===== src/rtl/vmicro16_apb_rr_arbiter.sv =====
// vmicro16_apb_rr_arbiter: round-robin sharing of one upstream APB master port among NMASTERS cores.
// Define VMICRO16_APB_ARB_TIMEOUT_EN to force completion of ACCESS after TIMEOUT_CYCLES wait cycles.
module vmicro16_apb_rr_arbiter #(
    parameter int BUS_WIDTH      = 32,
    parameter int DATA_WIDTH     = 32,
    parameter int NMASTERS       = 4,
    parameter int TIMEOUT_CYCLES = 255,
    localparam int GW            = ($clog2(NMASTERS) > 0) ? $clog2(NMASTERS) : 1
) (
    input  logic                           clk,
    input  logic                           reset,
    input  logic [NMASTERS*BUS_WIDTH-1:0]  S_PADDR,
    input  logic [NMASTERS-1:0]            S_PWRITE,
    input  logic [NMASTERS-1:0]            S_PSELx,
    input  logic [NMASTERS-1:0]            S_PENABLE,
    input  logic [NMASTERS*DATA_WIDTH-1:0] S_PWDATA,
    output logic [NMASTERS*DATA_WIDTH-1:0] S_PRDATA,
    output logic [NMASTERS-1:0]            S_PREADY,
    output logic [BUS_WIDTH-1:0]           M_PADDR,
    output logic                           M_PWRITE,
    output logic                           M_PSELx,
    output logic                           M_PENABLE,
    output logic [DATA_WIDTH-1:0]          M_PWDATA,
    input  logic [DATA_WIDTH-1:0]          M_PRDATA,
    input  logic                           M_PREADY,
    output logic [GW-1:0]                  grant_id,
    output logic                           busy,
    output logic                           timeout_err
);
    typedef enum logic [1:0] {IDLE, SETUP, ACCESS} state_t;

    state_t                state_q, state_d;
    logic [GW-1:0]         grant_q, grant_d, last_q, last_d;
    logic [BUS_WIDTH-1:0]  paddr_q, paddr_d;
    logic                  pwrite_q, pwrite_d;
    logic [DATA_WIDTH-1:0] pwdata_q, pwdata_d;
    logic [GW-1:0]         win, idx;
    logic                  found, done, tout;
    logic                  unused_ok;

    assign unused_ok = ^{S_PENABLE, TIMEOUT_CYCLES[0]};

    // First requester after the last winner, wrapping modulo NMASTERS.
    always_comb begin
        win   = '0;
        idx   = '0;
        found = 1'b0;
        for (int k = 1; k <= NMASTERS; k++) begin
            idx = GW'((int'(last_q) + k) % NMASTERS);
            if (!found && S_PSELx[idx]) begin
                found = 1'b1;
                win   = idx;
            end
        end
    end

`ifdef VMICRO16_APB_ARB_TIMEOUT_EN
    localparam int CW = $clog2(TIMEOUT_CYCLES + 1);
    logic [CW-1:0] cnt_q, cnt_d;
    assign tout  = (state_q == ACCESS) && !M_PREADY && (cnt_q == CW'(TIMEOUT_CYCLES));
    assign cnt_d = (state_q == SETUP) ? '0 :
                   ((state_q == ACCESS) && !M_PREADY && !tout) ? cnt_q + 1'b1 : cnt_q;
    always_ff @(posedge clk or negedge reset) begin
        if (!reset) cnt_q <= '0;
        else        cnt_q <= cnt_d;
    end
`else
    assign tout = 1'b0;
`endif

    assign done        = (state_q == ACCESS) && (M_PREADY || tout);
    assign timeout_err = tout;
    assign busy        = (state_q == SETUP) || (state_q == ACCESS);
    assign M_PSELx     = busy;
    assign M_PENABLE   = state_q == ACCESS;
    assign M_PADDR     = paddr_q;
    assign M_PWRITE    = pwrite_q;
    assign M_PWDATA    = pwdata_q;
    assign grant_id    = grant_q;

    always_comb begin
        S_PREADY = '0;
        S_PRDATA = '0;
        if (done) begin
            S_PREADY[grant_q] = 1'b1;
            S_PRDATA[int'(grant_q)*DATA_WIDTH +: DATA_WIDTH] = M_PREADY ? M_PRDATA : '1;
        end
    end

    always_comb begin
        state_d  = state_q;
        grant_d  = grant_q;
        last_d   = last_q;
        paddr_d  = paddr_q;
        pwrite_d = pwrite_q;
        pwdata_d = pwdata_q;
        if (state_q == IDLE && found) begin
            state_d  = SETUP;
            grant_d  = win;
            last_d   = win;
            paddr_d  = S_PADDR[int'(win)*BUS_WIDTH +: BUS_WIDTH];
            pwrite_d = S_PWRITE[win];
            pwdata_d = S_PWDATA[int'(win)*DATA_WIDTH +: DATA_WIDTH];
        end else if (state_q == SETUP) begin
            state_d = ACCESS;
        end else if (done || state_q == 2'd3) begin
            state_d = IDLE;
        end
    end

    always_ff @(posedge clk or negedge reset) begin
        if (!reset) begin
            state_q  <= IDLE;
            grant_q  <= '0;
            last_q   <= GW'(NMASTERS - 1);
            paddr_q  <= '0;
            pwrite_q <= 1'b0;
            pwdata_q <= '0;
        end else begin
            state_q  <= state_d;
            grant_q  <= grant_d;
            last_q   <= last_d;
            paddr_q  <= paddr_d;
            pwrite_q <= pwrite_d;
            pwdata_q <= pwdata_d;
        end
    end
endmodule


===== config.mk =====
export PLATFORM = asap7
export DESIGN_NAME = vmicro16_apb_rr_arbiter
export DESIGN_NICKNAME = d
export VERILOG_FILES = /design/src/rtl/vmicro16_apb_rr_arbiter.sv
export SDC_FILE = /design/constraint.sdc
export NUM_CORES = 1
export LEC_CHECK = 0
export BUFFER_PORTS_ARGS = -buffer_cell BUFx2_ASAP7_75t_R
export CORE_AREA = 1 1 16.4 16.6
export CORNER = TC
export CTS_BUF_LIST = BUFx16f_ASAP7_75t_R
export DETAILED_ROUTE_END_ITERATION = 7
export DIE_AREA = 0 0 17.4 17.6
export PLACE_DENSITY = 0.77
export SYNTH_ARGS = -nofsm -noshare
export SYNTH_HDL_FRONTEND = slang
export SYNTH_SLANG_ARGS = --single-unit
export TNS_END_PERCENT = 1

===== constraint.sdc =====
# times in ps, capacitances in fF
create_clock -name clk -period 620 [get_ports clk]
set_clock_uncertainty 15 [all_clocks]
set_input_delay 31 -clock clk [delete_from_list [all_inputs] [get_ports clk]]
set_output_delay 31 -clock clk [all_outputs]
set_load 1 [all_outputs]

==> metrics.md, run 1 <==
| Metric | Value |
|---|---|
| Initial DRT Pass Iterations | 4 |
| Area grow syn2layout | 42.1% |
| Final hold vios | 0 |
| Register area share after synthesis | 28.6% |
| #FFs+latches synth | 71 |
| Global Route Usage Sum | 12.7% |
| Top-level port count | 506 |
| Placed inst area | 131 sq um |
| Die Y | 17.6 um |
| Port buffer count | 500 |
| Mapped cell area | 94.1 sq um |
| Peak supply drop | 2710 uV |
| Simple-gate area share of the yosys netlist | 25.2% |
| Main combinational cell family by area after synthesis | compound AO/OA/AOI/OAI gates |
| Worst setup EP type | flop |
| CP max-delay cell | OA21x2 |
| Hold WS | 8.39 ps |
| Residual DRC count | 0 |
| TNS Setup | 0 ps |
| Width of the chip | 17.4 um |
| Most frequent CP cell | OA21x2 |
| M3 routed WL | 1410 um |
| Critical path fanouts, max | 63 |
| Syn Inst Count | 804 |
| Period minus WS final | 422 ps |
| Flop2flop setup slack | 198 ps |
| Worst EP arrival | 433 ps |
| Initial Util | 39.9% |
| Setup violators final | 0 |
| First-pass GRT wire length | 4960 um |
| Slew @ Worst Pin | 251 ps |
| CP startpoint kind | flop |
| Antenna Nets Post-Route | 0 |
| Xor/xnor share of the synthesized area | 0% |
| CP max stage delay | 78 ps |
| Drt via density | 6.97 |
| Longest Clk Path Bufs | 2 |
| Compound-Gate Fraction of Synth Area | 34.8% |
| Syn_area_per_cell | 0.117 sq um |
| Drt total wl | 3390 um |
| Die ar. | 306 sq um |
| Post-synth cell types | 28 |
| CTS Buf Count | 9 |
| First DRT Iteration DRCs | 338 |
| Max Slew Vio Count | 0 |
| DR WL/cell | 2.38 um |
| Vias in the first global route | 9,235 |
| M2 Use GR | 26.1% |
| FP Rows | 57 |
| Slew Limit Headroom | 21.4% |
| Final period utilization | 68.0% |
| P per Cell Area | 8310 nW/um^2 |
| WL M4 | 605 um |
| GR Util M4 | 7.63% |
| Finished Layout Cells | 1,425 |
| Clock Sinks | 71 |
| Via Count | 9,931 |
| Type of the worst setup path | flop to flop |
| Status | complete, no violations |
| Inst Count DP | 1,411 |
| Leak | 119 nW |
| RSZ-0062 raised after global routing | false |
| GRT busiest layer | M2 |
| Skew-Pair Late Insertion Delay | 47 ps |
| Fin nets | 1,612 |
| Max-Cap Viols | 0 |
| Crit path cell chain | NAND2x1, OA21x2, OA21x2, BUFx6f, AND3x1, AO21x1, AO221x1 |
| M3 GRT Util | 22.2% |
| CP delay by family, top | compound AO/OA/AOI/OAI gates |
| H-tree levels | 3 |
| Tightest Hold Check Type | input port to asynchronous set/reset pin |
| Core Box Area | 236 sq um |
| Overflow left after global routing | 0 |
| Ant diodes | 0 |
| Layout cell share with drive strength beyond 1 | 62.1% |
| Adder-cell area share of the yosys netlist | 0% |
| DP Wirelength | 2600 um |
| Clock root buffer | BUFx16f |
| Synth warn | 1 |
| Worst Path Buf+Inv | 1 |
| Clock-pin slew on the worst setup and hold paths | 11 ps |
| Worst path required time | 631 ps |
| Highest Clock Rate | 2370 MHz |
| Largest net degree at the start of global routing | 105 |
| Fin area | 134 sq um |
| CTS tree | built |
| PostCTS Resize Cnt | 0 |
| M2 WL | 1040 um |
| GP Congestion | 0.600 |
-- kinds of logic (layout without fill, tap and decap cells) --
logic type | count (synthesis) | count (layout)
other cells | 2 | 72
flops | 71 | 71
simple gates | 266 | 266
compound gates | 306 | 306
buf+inv | 159 | 596
-- cell usage after synthesis --
cell type	count	area [sq um]
BUFx3	20	1.75
BUFx4f	1	0.117
AND4x1	4	0.408
NOR2x2	1	0.146
OR2x2	23	2.01
OAI21x1	1	0.117
NAND2x1	3	0.262
BUFx6f	10	1.46
AND3x1	104	9.10
OR4x1	1	0.102
BUFx2	54	3.94
NOR2x1	1	0.0875
OR3x1	1	0.0875
AOI21x1	3	0.350
AO221x1	65	9.48
DFFASRHQNx1	71	26.9
TIEHIx1	1	0.0437
AND2x2	125	10.9
INVx1	72	3.15
INVx2	1	0.0583
AO21x2	1	0.102
TIELOx1	1	0.0437
OA222x2	1	0.175
AO21x1	98	8.57
NAND3x2	1	0.292
INVx4	1	0.0875
OA21x2	137	14.0
AND2x4	2	0.292
-- worst register-to-register path, stage by stage, from the launching register on --
cell         delay (ps)
DFFASRHQNx1          76
NAND2x1              23
OA21x2               26
OA21x2               78
BUFx6f               54
AND3x1               85
AO21x1               19
AO221x1              25
-- layout make-up --
cell class                      count  area [sq um]
Multi-Input combinational cell    572          56.5
Fill cell                        1349           102
Clock buffer                        9          2.89
Tap cell                          114          3.32
Clock inverter                      4         0.219
Timing Repair Buffer              509          37.4
Sequential cell                    71          26.9
Tie cell                           72          3.15
Inverter                           74          3.30
-- path summary, 6_finish.rpt --
check,startpoint,endpoint,depth (start not counted)
worst max-delay path,last_q[1],M_PADDR[16],7
max in group asynchronous,reset,last_q[0],3
worst min-delay path,reset,M_PWDATA[25],2
min in group clk,S_PWDATA[110],M_PWDATA[14],3
worst max register to register,last_q[1],M_PADDR[16],7
worst min register to register,grant_id[0],grant_id[0],1
-- stage by stage --
stage / util, % / power (W) / worst slack [ps]
floorplan: - / 0.000801 / 320
global placement: 55.3 / 0.000947 / 190
detailed placement: 55.3 / 0.000952 / 184
CTS: 56.6 / 0.00111 / 188
global route: 56.6 / 0.00115 / 185
finish: 56.6 / 0.00111 / 198
-- report_power, final --
| group | total (W) | switching [W] | internal [W] |
|---|---|---|---|
| registers | 0.000255 | 0.0000251 | 0.000230 |
| logic | 0.000696 | 0.000339 | 0.000357 |
| clock network | 0.000159 | 0.0000586 | 0.000101 |
-- flip-flops by register name (all words and copies together) (netlist names) --
| name | flops |
|---|---|
| M_PADDR | 32 |
| state_q | 2 |
| grant_id | 2 |
| last_q | 2 |
| M_PWDATA | 32 |
| M_PWRITE | 1 |
-- what timing repair did --
item / 4_1_cts / 5_1_grt
endpoints found under the hold margin: 3 / 0
setup buffers: 0 / 0
hold buffers: 1 / 0
setup endpoints to repair: 0 / 0
-- metal layers --
metal,part of all wire [%],vias up
M5,9.7,0
M1,-,3744
M7,0,-
M6,0,0
M4,18,257
M3,42,981
M2,31,4949
-- placed cells by master (no fill, tap or decap), drive strengths merged --
cell type,netlist,routed
BUF,85,518
OR4,1,1
AND3,104,104
INV,74,78
AND4,4,4
AO221,65,65
AO21,99,99
AND2,127,127
OAI21,1,1
NAND3,1,1
NOR2,2,2
NAND2,3,3
OA222,1,1
AOI21,3,3
OR2,23,23
OA21,137,137
OR3,1,1
TIEHI,1,71
TIELO,1,1
DFFASRHQN,71,71
(Power assumes the default switching activity.)
==> run 2: changes to the inputs <==
- CORE_AREA: 1 1 16.4 16.6 -> unset
- CORE_UTILIZATION: unset -> 40
- DIE_AREA: 0 0 17.4 17.6 -> unset
- PLACE_DENSITY: 0.77 -> 0.8
- clock period: 620 -> 340 ps (I/O delays scaled with it)
==> run 2 against run 1 <==
Against the previous run:
- final area increased by 5.9%
- sequential cell count unchanged
- total power increased by 89%
- worst hold slack got worse by 7.2 ps
- wire length increased by 0.29%
- sequential power increased by 82%
- count of clock-buffer cells in the layout unchanged
- setup slack got worse by 190 ps
- largest cell class unchanged
==> metrics.md, run 2 (synthesized netlist as in run 1, its figures left out) <==
| Metric | Value |
|---|---|
| Final worst-path setup slack | 5.55 ps |
| Max Slew Vio Count | 0 |
| Slew Limit Headroom | 53.6% |
| Commonest non-fill, non-tap cell in the layout | BUFx2 |
| Initial Util | 40.7% |
| Top-level port count | 506 |
| Core Box Area | 231 sq um |
| Residual DRC count | 0 |
| First DRT Iteration DRCs | 296 |
| Initial DRT Pass Iterations | 5 |
| Max-Cap Viols | 0 |
| Tightest Hold Check Type | input port to flop |
| DP Wirelength | 2650 um |
| Skew-Pair Late Insertion Delay | 47 ps |
| Drt via density | 6.89 |
| Worst setup EP type | flop |
| Width of the chip | 17.3 um |
| Type of the worst setup path | flop to flop |
| Worst EP arrival | 349 ps |
| Pwr Total | 0.00210 W |
| Clock-pin slew on the worst setup and hold paths | 11 ps |
| Antenna Nets Post-Route | 0 |
| Final hold vios | 0 |
| Ant diodes | 0 |
| GP Congestion | 0.594 |
| Slew @ Worst Pin | 149 ps |
| CP max-delay cell | DFFASRHQNx1 |
| Fin nets | 1,704 |
| Peak supply drop | 4670 uV |
| Overflow left after global routing | 0 |
| Period minus WS final | 334 ps |
| DP Worst Slack | 19.7 ps |
| Area grow syn2layout | 50.5% |
| Port buffer count | 500 |
| Largest net degree at the start of global routing | 55 |
| Drt total wl | 3400 um |
| Die ar. | 300 sq um |
| Worst path required time | 355 ps |
| Highest Clock Rate | 2990 MHz |
| RSZ-0062 raised after global routing | true |
| First-pass GRT wire length | 5080 um |
| Leak | 128 nW |
| FP Rows | 56 |
| Most frequent cells in the layout | BUFx2 (574), OA21x2 (137), AND2x2 (125), AND3x1 (104), AO21x1 (98) |
| Most frequent CP cell | AO21x1 |
| CP max stage delay | 75 ps |
| Final period utilization | 98.4% |
| H-tree levels | 3 |
| Global Route Usage Sum | 13.1% |
| P per Cell Area | 14,800 nW/um^2 |
| Die Y | 17.3 um |
| CTS Buf Count | 9 |
| Longest Clk Path Bufs | 2 |
| Vias in the first global route | 9,823 |
| Via Count | 10,400 |
| Critical path fanouts, max | 49 |
| Crit path cell chain | INVx2, AO21x1, AO21x2, BUFx10, AND3x1, AO21x1, AO221x1, BUFx2 |
| CP startpoint kind | flop |
| DR WL/cell | 2.24 um |
| Setup violators final | 0 |
| Clock Sinks | 71 |
| Clock root buffer | BUFx16f |
| Status | complete, no violations |
| CTS tree | built |
| Layout cell share with drive strength beyond 1 | 64.7% |
[run 2: cell count changes in the layout (fill, tap and decap cells not counted)]
cell / delta
INVx2: +2
BUFx4f: +4
BUFx2: +73
INVx3: +1
BUFx6f: +10
BUFx10: +1
BUFx5: +1
INVx1: -1
BUFx3: +3
[run 2: layout make-up]
| type | instances | area, sq um |
|---|---|---|
| Clock buffer | 9 | 2.89 |
| Clock inverter | 6 | 0.365 |
| Fill cell | 1284 | 89.5 |
| Inverter | 74 | 3.30 |
| Multi-Input combinational cell | 572 | 56.5 |
| Sequential cell | 71 | 26.9 |
| Tap cell | 112 | 3.27 |
| Tie cell | 72 | 3.15 |
| Timing Repair Buffer | 601 | 45.2 |
[run 2: timing repair]
item / in CTS / in global routing
resized for setup: 4 / 3
endpoints found under the setup margin: 108 / 125
setup buffers: 0 / 1
hold endpoints to repair: 94 / 0
hold buffers: 74 / 0
[run 2: metrics by stage]
stage	hold slack (ps)	instances	util (%)	TNS (ps)	instance area, sq um
after CTS	0.109	1516	61.2	0	141
after global placement	33.6	1427	57.4	0	133
after global routing	0.567	1517	61.3	-2.55	142
after detailed placement	34.8	1427	57.4	0	133
final	1.18	1517	61.3	0	142
after floorplan	-24.7	874	-	0	97.1
[run 2: final timing paths]
path | startpoint | to | slack (ps) | cells past startpoint
min in group asynchronous | reset | M_PADDR[30] | 9 | 3
worst min-delay path | S_PADDR[14] | M_PADDR[14] | 1 | 3
worst max-delay path | last_q[1] | M_PWDATA[16] | 6 | 8
worst min register to register | grant_id[0] | grant_id[0] | 52 | 1
max in group asynchronous | reset | grant_id[1] | 207 | 4
worst max register to register | last_q[1] | M_PWDATA[16] | 6 | 8
[run 2: metal layers]
layer	global-route usage (%)	wire length, um	vias to the layer above
M4	8.00	621	263
M7	0	0	-
M5	6.82	292	2
M3	23.4	1450	1113
M2	27.0	1040	5140
M1	-	-	3929
M6	0	0	0
[run 2: report_power, final]
| group | internal [W] | switching [W] | total [W] |
|---|---|---|---|
| Combinational | 0.000699 | 0.000639 | 0.00134 |
| Clock | 0.000185 | 0.000111 | 0.000296 |
| Sequential | 0.000420 | 0.0000434 | 0.000463 |
[run 2: critical path, delay by kind of cell (launching register included)]
| family | cells | cell delay, ps |
|---|---|---|
| flops | 1 | 75 |
| simple gates | 1 | 34 |
| compound gates | 4 | 101 |
| buf+inv | 3 | 76 |
==> run 3: changes to the inputs <==
- BUFFER_PORTS_ARGS: -buffer_cell BUFx2_ASAP7_75t_R -> unset
- CORE_AREA: unset -> 1 1 16.3 16.5
- CORE_UTILIZATION: 40 -> unset
- CTS_BUF_LIST: BUFx16f_ASAP7_75t_R -> unset
- DIE_AREA: unset -> 0 0 17.3 17.5
- DONT_BUFFER_PORTS: unset -> 1
- PLACE_DENSITY: 0.8 -> 0.6
- SKIP_LAST_GASP: unset -> 1
==> run 3 against run 2 <==
Against the previous run:
- the run now ends with negative hold slack, negative setup slack unresolved
- wire length up 1.4%
- count of clock-buffer cells in the layout up 2
- critical path depth unchanged
- final area down 8.5%
- sequential cell count unchanged
- sequential share of layout area up 1.8 points
- non-clock buffer count down 148
==> metrics.md, run 3 (synthesized netlist as in run 1, its figures left out) <==
| Metric | Value |
|---|---|
| Status | complete, but fails checks |
| Failing checks | negative hold slack, negative setup slack |
| Port buffer count | 0 |
| CP max-delay cell | DFFASRHQNx1 |
| Worst EP arrival | 410 ps |
| Layout cell share with drive strength beyond 1 | 60.6% |
| Max-Cap Viols | 0 |
| Largest net degree at the start of global routing | 81 |
| Slew @ Worst Pin | 177 ps |
| Width of the chip | 17.3 um |
| First-pass GRT wire length | 4470 um |
| Peak supply drop | 5270 uV |
| Skew-Pair Late Insertion Delay | 65 ps |
| Most frequent CP cell | AO21x1 |
| Global Route Usage Sum | 11.6% |
| Commonest non-fill, non-tap cell in the layout | BUFx2 |
| Clock root buffer | BUFx4 |
| Drt via density | 7.43 |
| Post-Route Utilization | 55.3% |
| Tightest Hold Check Type | input port to flop |
| Longest Clk Path Bufs | 2 |
| Vias in the first global route | 8,321 |
| H-tree levels | 3 |
| Type of the worst setup path | flop to flop |
| Setup violators final | 51 |
| GP Congestion | 0.601 |
| Clock-pin slew on the worst setup and hold paths | 25 ps |
| CP max stage delay | 79 ps |
| Residual DRC count | 0 |
| Overflow left after global routing | 0 |
| Initial Util | 40.1% |
| DR WL/cell | 2.52 um |
| P per Cell Area | 15,200 nW/um^2 |
| WL M4 | 567 um |
| Fin nets | 1,556 |
| Flop2flop setup slack | -38 ps |
| Worst path required time | 373 ps |
| Initial DRT Pass Iterations | 4 |
| DP Worst Slack | 19.3 ps |
| CP delay by family, top | compound AO/OA/AOI/OAI gates |
| Highest Clock Rate | 2650 MHz |
| Critical path fanouts, max | 80 |
| Top-level port count | 506 |
| Antenna Nets Post-Route | 0 |
| CP startpoint kind | flop |
| M2 WL | 972 um |
| Core Box Area | 234 sq um |
| RSZ-0062 raised after global routing | true |
| Drt total wl | 3450 um |
| Final hold vios | 64 |
| Die Y | 17.5 um |
| FP Rows | 57 |
| Clock Sinks | 71 |
| Final worst-path setup slack | -37.7 ps |
| First DRT Iteration DRCs | 320 |
| Via Count | 10,200 |
| Max Slew Vio Count | 0 |
| Final period utilization | 111% |
| Hold WS | -18.7 ps |
| Slew Limit Headroom | 44.8% |
| M3 routed WL | 1600 um |
| Crit path cell chain | INVx2, AO21x1, AO21x2, BUFx12f, AND3x1, AO21x1, BUFx2, AO221x1 |
| CTS tree | built |
| Area grow syn2layout | 37.8% |
| Period minus WS final | 378 ps |
| DP Wirelength | 2340 um |
| Worst setup EP type | flop |
| Pwr Total | 0.00196 W |
| Ant diodes | 0 |
| Worst Path Buf+Inv | 3 |
| TNS Setup | -1029 ps |
| Leak | 109 nW |
| Most frequent cells in the layout | BUFx2 (419), OA21x2 (137), AND2x2 (125), AND3x1 (104), AO21x1 (98) |
| CTS Buf Count | 9 |
| Die ar. | 303 sq um |
run 3: report_power, final:
group          switching [W]  internal, W  leakage (nW)
combinational       0.000646     0.000696          94.9
sequential         0.0000429     0.000416          12.0
clock              0.0000956    0.0000668          1.82
total               0.000785      0.00118           109
run 3: metrics by stage:
| step | cell area (sq um) | std cells | hold WS, ps |
|---|---|---|---|
| after floorplan | 97.1 | 874 | -24.7 |
| after global placement | 96.8 | 933 | -17.3 |
| after detailed placement | 96.8 | 933 | -17.7 |
| after CTS | 113 | 1141 | -29.6 |
| after global routing | 130 | 1372 | -24.3 |
| final | 130 | 1372 | -18.7 |
run 3: final timing paths:
kind / from / endpoint / cells after the start
setup / recovery: last_q[1] / M_PADDR[31] / 8
hold / removal: S_PWDATA[120] / M_PWDATA[24] / 3
setup reg to reg: last_q[1] / M_PADDR[31] / 8
hold reg to reg: last_q[0] / last_q[0] / 1
max in group asynchronous: reset / last_q[0] / 5
min in group asynchronous: reset / M_PADDR[1] / 5
run 3: metal layers:
layer / track usage [%] / part of all wire [%]
M2: 22.4 / 28
M3: 22.3 / 46
M4: 6.45 / 16
M5: 6.30 / 8.9
M6: 0.0206 / 0.029
M7: 0.114 / 0
run 3: cell type report:
class | instances | area (sq um)
timing repair buffer | 453 | 34.9
sequential | 71 | 26.9
clock buffer | 11 | 1.17
inverter | 74 | 3.30
clock inverter | 5 | 0.394
tap | 114 | 3.32
tie | 72 | 3.15
multi-input combinational | 572 | 56.5
fill | 1127 | 105
run 3: repair_timing:
item | CTS | global route
setup buffers | 1 | 2
hold buffers | 191 | 229
setup endpoints to repair | 128 | 170
pin swaps | 0 | 1
endpoints found under the hold margin | 137 | 65
run 3: worst min-delay path, stage by stage:
cell     delay (ps)
BUFx2            15
AO21x1           21
AO221x1          24
